**src/rtl/s1_event_logger_if.sv**
```systemverilog
// Readout handshake between the S1 event logger and whatever drains its FIFO.
// The logger is the master: it offers head entries, and the reader answers with rd_ready.
interface s1_event_logger_if #(
    parameter int TS_W = 8
);
    logic              rd_valid;
    logic              rd_ready;
    logic [TS_W+1:0]   rd_data;

    modport master (output rd_valid, output rd_data, input rd_ready);
    modport slave  (input rd_valid, input rd_data, output rd_ready);
endinterface

```
**src/rtl/s1_event_logger.sv**
```systemverilog
// Logs S1 detection pulses as {state1, timestamp} entries in a small FIFO drained over valid/ready.
// Also keeps a saturating event count and a sticky drop flag.
module s1_event_logger #(
    parameter int DEPTH = 4,
    parameter int TS_W  = 8,
    parameter int CNT_W = 8
) (
    input  logic                  clk,
    input  logic                  reset,
    input  logic                  y1,
    input  logic [1:0]            state1,
    input  logic                  clr,
    s1_event_logger_if.master     rd,
    output logic                  full,
    output logic                  empty,
    output logic [CNT_W-1:0]      evt_count,
    output logic                  overflow
);
    localparam int AW = $clog2(DEPTH);
    localparam logic [AW:0] OCC_FULL = (AW+1)'(DEPTH);

    logic [TS_W+1:0] mem [DEPTH];
    logic [AW-1:0]   rd_ptr;
    logic [AW-1:0]   wr_ptr;
    logic [AW:0]     occ;
    logic [TS_W-1:0] ts;
    logic            pop;
    logic            wr_en;
    logic            drop;

    assign full        = (occ == OCC_FULL);
    assign empty       = (occ == '0);
    assign rd.rd_valid = !empty;
    assign rd.rd_data  = empty ? '0 : mem[rd_ptr];

    // A full FIFO still accepts an event when the head leaves at the same edge.
    assign pop   = !empty && rd.rd_ready;
    assign wr_en = y1 && (!full || pop);
    assign drop  = y1 && full && !pop;

    always_ff @(posedge clk) begin
        if (wr_en && !clr) begin
            mem[wr_ptr] <= {state1, ts};
        end
    end

    always_ff @(posedge clk or negedge reset) begin
        if (!reset) begin
            rd_ptr    <= '0;
            wr_ptr    <= '0;
            occ       <= '0;
            ts        <= '0;
            evt_count <= '0;
            overflow  <= 1'b0;
        end else if (clr) begin
            rd_ptr    <= '0;
            wr_ptr    <= '0;
            occ       <= '0;
            ts        <= '0;
            evt_count <= '0;
            overflow  <= 1'b0;
        end else begin
            ts <= ts + TS_W'(1);
            if (y1 && (evt_count != '1)) begin
                evt_count <= evt_count + CNT_W'(1);
            end
            if (drop) begin
                overflow <= 1'b1;
            end
            if (wr_en) begin
                wr_ptr <= wr_ptr + AW'(1);
            end
            if (pop) begin
                rd_ptr <= rd_ptr + AW'(1);
            end
            case ({wr_en, pop})
                2'b10:   occ <= occ + (AW+1)'(1);
                2'b01:   occ <= occ - (AW+1)'(1);
                default: occ <= occ;
            endcase
        end
    end
endmodule

```
**src/flat_wrapper.sv**
```systemverilog
// flat-port wrapper written by rule: the top's interface ports become plain ports
module s1_event_logger_flat 
#(
    parameter int DEPTH = 4,
    parameter int TS_W  = 8,
    parameter int CNT_W = 8
)
  (clk, reset, y1, state1, clr, full, empty, evt_count, overflow, rd_rd_valid, rd_rd_data, rd_rd_ready);
  s1_event_logger_if #(.TS_W(TS_W)) rd_i ();
  input  logic clk;
  input  logic reset;
  input  logic y1;
  input  logic [1:0] state1;
  input  logic clr;
  output logic full;
  output logic empty;
  output logic [CNT_W-1:0] evt_count;
  output logic overflow;
  output wire logic [$bits(rd_i.rd_valid)-1:0] rd_rd_valid;
  output wire logic [$bits(rd_i.rd_data)-1:0] rd_rd_data;
  input wire logic [$bits(rd_i.rd_ready)-1:0] rd_rd_ready;
  assign rd_rd_valid = rd_i.rd_valid;
  assign rd_rd_data = rd_i.rd_data;
  assign rd_i.rd_ready = rd_rd_ready;
  s1_event_logger #(.DEPTH(DEPTH), .TS_W(TS_W), .CNT_W(CNT_W)) u_core (.clk(clk), .reset(reset), .y1(y1), .state1(state1), .clr(clr), .rd(rd_i), .full(full), .empty(empty), .evt_count(evt_count), .overflow(overflow));
endmodule
```
**config.mk**
```make
export PLATFORM = ihp-sg13g2
export DESIGN_NAME = s1_event_logger_flat
export DESIGN_NICKNAME = d
export VERILOG_FILES = /design/src/rtl/s1_event_logger_if.sv /design/src/rtl/s1_event_logger.sv /design/src/flat_wrapper.sv
export SDC_FILE = /design/constraint.sdc
export NUM_CORES = 1
export LEC_CHECK = 0
export BUFFER_PORTS_ARGS = -buffer_cell sg13g2_buf_2
export CELL_PAD_IN_SITES_DETAIL_PLACEMENT = 2
export CELL_PAD_IN_SITES_GLOBAL_PLACEMENT = 2
export CORE_MARGIN = 20
export CORE_UTILIZATION = 35
export DETAILED_ROUTE_END_ITERATION = 8
export PLACE_DENSITY = 0.65
export SYNTH_ARGS = -nofsm -noshare
export SYNTH_HDL_FRONTEND = slang
export SYNTH_SLANG_ARGS = --single-unit
```
**constraint.sdc**
```tcl
create_clock -name clk -period 3.3 [get_ports clk]
set_input_delay 0.495 -clock clk [delete_from_list [all_inputs] [get_ports clk]]
set_output_delay 0.495 -clock clk [all_outputs]
set_load 0.05 [all_outputs]
```
==> results_dict.tcl, run 1 <==
set metrics [dict create \
    outcome "finished with violations" \
    violations "max-fanout violations" \
    synthMuxAreaShare 0.204 \
    min_period_ns 2.08 \
    yosys_warnings 1 \
    syn-cell-area_mm2 0.00543 \
    max_cap_viol_count 0 \
    placementRows 32 \
    drv_fanout 1 \
    p_leak_nw 569 \
    crit_type "register to primary output" \
    wl_per_cell_um 28.9 \
    core_mm2 0.0150 \
    insertion_delay_ns 0.33 \
    p_clk_frac 0.306 \
    drv_slew 0 \
    rrSetupSlack_ns 1.84 \
    hold_path_class "register to register" \
    synth_comb_area_leader "multiplexers" \
    io_pins 29 \
    yosysSeqAreaShare 0.578 \
    nFillCells 953 \
    die_w_um 165 \
    place_congestion 0.476 \
    drc 0 \
    clock-sinks 64 \
    crit_arrival_ns 1.58 \
    nWellTaps 0 \
    route.metal4.wl_um 51 \
    finalHoldViolCount 0 \
    synth_compound_area_frac 0.0334 \
    drive_gt1_frac 0.150 \
    detail-route-antenna-nets 0 \
    drt-metal2-wl_um 5040 \
    drt_wl_total_um 9410 \
    min_to "u_core.overflow" \
    r2r-start "u_core.occ[1]" \
    hold_path_depth 2 \
    cts_setup_buffers 0 \
    nets 335 \
    swShare 0.161 \
    power.internal_w 0.00158 \
    clock_path_buffers 2 \
    cp-start-kind "register" \
    vias 1932 \
    diodes 0 \
    synth_flop_cell "dfrbpq_1" \
    hold_buffers 0 \
    synth_xor_area_frac 0.0294 \
    clock-root-buffer "buf_4" \
    rsz0062_at_grt "no" \
    synth-seq-cells 64 \
    finalSetupViolations 0 \
    power_frac_seq 0.621 \
    die_y_um 165 \
    dieArea_mm2 0.0271 \
    skew_ns 0.00255 \
    grt_pass1_vias 2262 \
    route.metal3.wl_um 4310 \
    r2r-end "u_core.mem[3][8]" \
    synth_simple_gate_area_share 0.125 \
    fmax_mhz 481 \
    netlist_instances 239 \
    fin_setup_tns_ns 0 \
    cp_max_fo 7 \
    grt_first_pass_wirelength_um 14900 \
    grt_overflow_total 0 \
    drt-initial-drc-count 66 \
    grt_util_all_layers 0.0506 \
    cts_resized 0 \
    stdcell_area_mm2 0.00634 \
    final_core_util 0.422 \
    power_density_mw_per_mm2 296 \
    worst_setup_path_end_kind "primary output" \
    vias_per_cell 5.93 \
    comb_power_share 0.073 \
    worst_slack_ns 1.22 \
    cts.clk_slew.worst_paths_ns 0.03 \
    dp_hpwl_um 6980 \
    peakVddDrop_v 0.00329 \
    area.growth.synth_to_final_pct 16.9 \
    cp-startpoint "u_core.rd_ptr[0]" \
    rr_worst_depth 5 \
    yosys.cell_types.count 31 \
    portBuffers 28 \
    power_switching_w 0.000302 \
    initial_core_util 0.361 \
    htree_levels 4 \
    placed_area_mm2 0.00595 \
    hold_ws_ns 0.286 \
    period_share 0.630 \
    worst_slew_pin_slew_ns 0.526 \
    synth_area_per_cell_um2 22.7 \
    cts_tree "done" \
    antenna_found_initial 0 \
    hp-start "u_core.overflow" \
    grt_max_degree 17 \
    cts_buffers 17 \
    dr.pass1.iters 4 \
    relSlewSlack 0.790 \
    dpl_worst_slack_ns 1.47 \
    critical_path_required_ns 2.80 \
]
-- worst max-delay path: stages (launching register included) --
cell and delay (ns):
dfrbpq_1 0.35, buf_1 0.37, mux4_1 0.31, and2_1 0.09
buf_2 0.14
-- cell usage in the layout, fill, tap and decap left out, drive strengths merged, types with 8 or more instances in the layout --
| master | netlist | layout |
|---|---|---|
| nand2 | 9 | 9 |
| xor2 | 8 | 8 |
| and2 | 13 | 13 |
| a21oi | 11 | 11 |
| buf | 13 | 61 |
| nor2 | 21 | 21 |
| tiehi | 1 | 40 |
| dfrbpq | 64 | 64 |
| mux2 | 40 | 40 |
| mux4 | 10 | 10 |
-- flip-flops by register name, summed over array words and instances (netlist names) --
| name | count |
|---|---|
| u_core.evt_count | 8 |
| u_core.rd_ptr | 2 |
| u_core.mem | 40 |
| u_core.wr_ptr | 2 |
| u_core.occ | 3 |
| u_core.overflow | 1 |
| u_core.ts | 8 |
-- power by group through the flow --
| stage | Combinational [W] | Sequential (W) | Clock [W] |
|---|---|---|---|
| 2_1_floorplan | 0.000109 | 0.00117 | 0 |
| 3_3_place_gp | 0.000138 | 0.00118 | 0 |
| 3_5_place_dp | 0.000140 | 0.00118 | 0 |
| 4_1_cts | 0.000141 | 0.00117 | 0.000591 |
| 5_1_grt | 0.000152 | 0.00117 | 0.000622 |
| 6_report | 0.000138 | 0.00117 | 0.000575 |
-- Yosys cell counts (2+ instances only) --
library cell  count  area [µm²]
buf_1             6        43.5
inv_1             5        27.2
mux2_1           39         708
buf_2             5        45.4
o21ai_1           6        54.4
and2_1           13         118
mux4_1           10         381
nor2_1           21         152
nand3_1           7        63.5
nand2_1           9        65.3
nand4_1           4        43.5
nor3_1            4        36.3
or2_2             2        21.8
xor2_1            8         116
a21oi_1          11        99.8
nor2b_1           6        54.4
and4_1            3        43.5
dfrbpq_1         64        3140
or2_1             2        18.1
xnor2_1           3        43.5
-- worst max-delay path by stage --
| stage | endpoint | slack [ns] | depth (start not counted) |
|---|---|---|---|
| detailed placement | u_core.mem[0][1] | 1.47 | 6 |
| floorplan | rd_rd_data[0] | 1.47 | 5 |
| finish | rd_rd_data[9] | 1.22 | 4 |
| CTS | rd_rd_data[9] | 1.18 | 4 |
| global route | rd_rd_data[9] | 1.12 | 4 |
| global placement | u_core.mem[0][1] | 1.51 | 6 |
-- stage by stage --
step                cells  total power (W)
finish                326          0.00188
global route          326          0.00195
CTS                   326          0.00190
detailed placement    309          0.00132
global placement      309          0.00132
floorplan             278          0.00128
-- logic make-up (layout without fill, tap and decap cells) --
| group | count (synthesis) | after routing |
|---|---|---|
| xor gates and xnor gates | 11 | 11 |
| AOI/OAI and AO/OA | 19 | 19 |
| DFF | 64 | 64 |
| and+or+nand+nor | 76 | 76 |
| other | 1 | 40 |
| muxes | 50 | 50 |
| buffers and inverters | 18 | 66 |
-- final cells by class --
cell class,count,area [µm²],share of cell area
sequential,64,3140,0.494
multi-input combinational,156,2130,0.336
tie,40,290,0.0458
inverter,5,27.2,0.00429
clock buffer,17,392,0.0618
timing repair buffer,44,370,0.0584
-- per-layer routing --
metal   up-vias  track usage  part of all wire
Metal4        0            0            0.0054
Metal2      882        0.121              0.54
Metal5        -            0                 0
Metal1     1042            -                 -
Metal3        8       0.0855              0.46
(Power assumes the default switching activity.)
==> run 2: changes to the inputs <==
PLACE_DENSITY = 0.68   (was 0.65)
clock period = 1.9 ns   (was 3.3 ns; I/O delays follow)
==> results_dict.tcl, run 2 (same netlist as run 1, synthesis figures left out) <==
set metrics [dict create \
    outcome "finished with violations" \
    violations "max-fanout violations" \
    drv_fanout 1 \
    largest_reg_flops 40 \
    core_mm2 0.0150 \
    vias 1915 \
    cts_resized 0 \
    layout_common_cells "dfrbpq_1, tiehi, mux2_1, buf_2, nor2_1" \
    peakVddDrop_v 0.00876 \
    grt_first_pass_wirelength_um 15200 \
    cts.clk_slew.worst_paths_ns 0.03 \
    fin_setup_tns_ns 0 \
    fin_cells 329 \
    place_congestion 0.480 \
    power_density_mw_per_mm2 513 \
    grt_pass1_vias 2233 \
    dp.cells 312 \
    hp-start "clr" \
    cp-start-kind "register" \
    crit_arrival_ns 1.40 \
    crit_type "register to primary output" \
    clock_path_buffers 2 \
    portBuffers 28 \
    critPathMaxStageDelay_ns 0.25 \
    grt_max_degree 17 \
    htree_levels 4 \
    hold_path_class "input pin to register" \
    hold_buffers 0 \
    regMostFlops "u_core.mem" \
    hold_ws_ns 0.133 \
    rr_worst_depth 5 \
    r2r-end "u_core.mem[0][5]" \
    clock-sinks 64 \
    grt_overflow_total 0 \
    r2r-start "u_core.occ[1]" \
    io_pins 29 \
    min_to "u_core.evt_count[5]" \
    die_y_um 165 \
    hold_path_depth 2 \
    dieArea_mm2 0.0271 \
    path_delay_family "buffers and inverters" \
    finalSetupViolations 0 \
    detail-route-antenna-nets 0 \
    vias_per_cell 5.82 \
    rsz0062_at_grt "no" \
    cp_max_fo 8 \
    area.growth.synth_to_final_pct 17.4 \
    initial_core_util 0.361 \
    path_buf_inv 3 \
    period_share 0.887 \
    fmax_mhz 593 \
    nWellTaps 0 \
    max_cap_viol_count 0 \
    drv_slew 0 \
    rrSetupSlack_ns 0.52 \
    critical_path_required_ns 1.62 \
    drt_wl_total_um 9510 \
    worst_setup_path_end_kind "primary output" \
    drive_gt1_frac 0.155 \
    critPathSlowestCell "dfrbpq_1" \
    diodes 0 \
    drt-initial-drc-count 82 \
    worst_slew_pin_slew_ns 0.345 \
    insertion_delay_ns 0.32 \
    final_common_cell "dfrbpq_1" \
    clock-root-buffer "buf_4" \
    crit_path_cell_trace "or2_2, nor2_1, inv_1, buf_1, and2_1, buf_2" \
    drc 0 \
    skew_ns 0.00293 \
    antenna_found_initial 0 \
    wl_per_cell_um 28.9 \
    final_core_util 0.424 \
    dp_hpwl_um 7210 \
    relSlewSlack 0.863 \
    top_regs "u_core.mem: 40 flops, u_core.evt_count: 8 flops, u_core.ts: 8 flops" \
    nFillCells 940 \
    cts_tree "done" \
    cts_buffers 17 \
    grt_util_all_layers 0.0514 \
    min_period_ns 1.69 \
    p_leak_nw 570 \
    cts_setup_buffers 0 \
    dr.pass1.iters 3 \
    finalHoldViolCount 0 \
    die_w_um 165 \
    nets 338 \
    placementRows 32 \
]
-- run 2: worst max-delay path by stage --
stage | slack, ns | startpoint | endpoint | depth (start not counted)
6_report | 0.21 | u_core.occ[1] | rd_rd_data[6] | 6
3_3_place_gp | 0.50 | rd_rd_ready | u_core.mem[0][8] | 6
4_1_cts | 0.15 | u_core.occ[1] | rd_rd_data[6] | 6
5_1_grt | 0.07 | u_core.occ[1] | rd_rd_data[6] | 6
3_5_place_dp | 0.48 | rd_rd_ready | u_core.mem[0][5] | 6
2_1_floorplan | 0.28 | u_core.occ[1] | rd_rd_data[0] | 5
-- run 2: per-stage QoR --
| step | area (µm²) | power [W] | setup WS, ns |
|---|---|---|---|
| global placement | 5980 | 0.00229 | 0.499 |
| finish | 6370 | 0.00327 | 0.214 |
| global route | 6370 | 0.00338 | 0.0672 |
| detailed placement | 5980 | 0.00229 | 0.480 |
| floorplan | 5710 | 0.00222 | 0.285 |
| CTS | 6370 | 0.00330 | 0.150 |
-- run 2: area by class of cell --
cell class              instances  area (µm²)  area share
tie cells                      40         290      0.0456
inverters                       5        27.2     0.00427
clock buffers                  17         392      0.0615
flip-flops and latches         64        3140       0.492
multi-input cells             156        2130       0.334
repair buffers                 47         396      0.0621
-- run 2: layer usage --
metal | global-route usage | wire (µm) | up-vias
Metal5 | 0 | 0 | -
Metal4 | 0 | 13 | 0
Metal3 | 0.0835 | 4230 | 6
Metal2 | 0.127 | 5270 | 866
Metal1 | - | - | 1043
-- run 2: where the power goes --
group | internal, W | switching [W] | total (W)
clock | 0.000632 | 0.000366 | 0.000999
combinational | 0.000131 | 0.000113 | 0.000244
sequential | 0.00198 | 0.0000500 | 0.00203
-- run 2: worst reg2reg max path, stage by stage, from the launching register on --
cell and delay (ns):
dfrbpq_1 0.25, or2_2 0.14, o21ai_1 0.14, nor4_1 0.25, buf_1 0.27, mux2_1 0.21
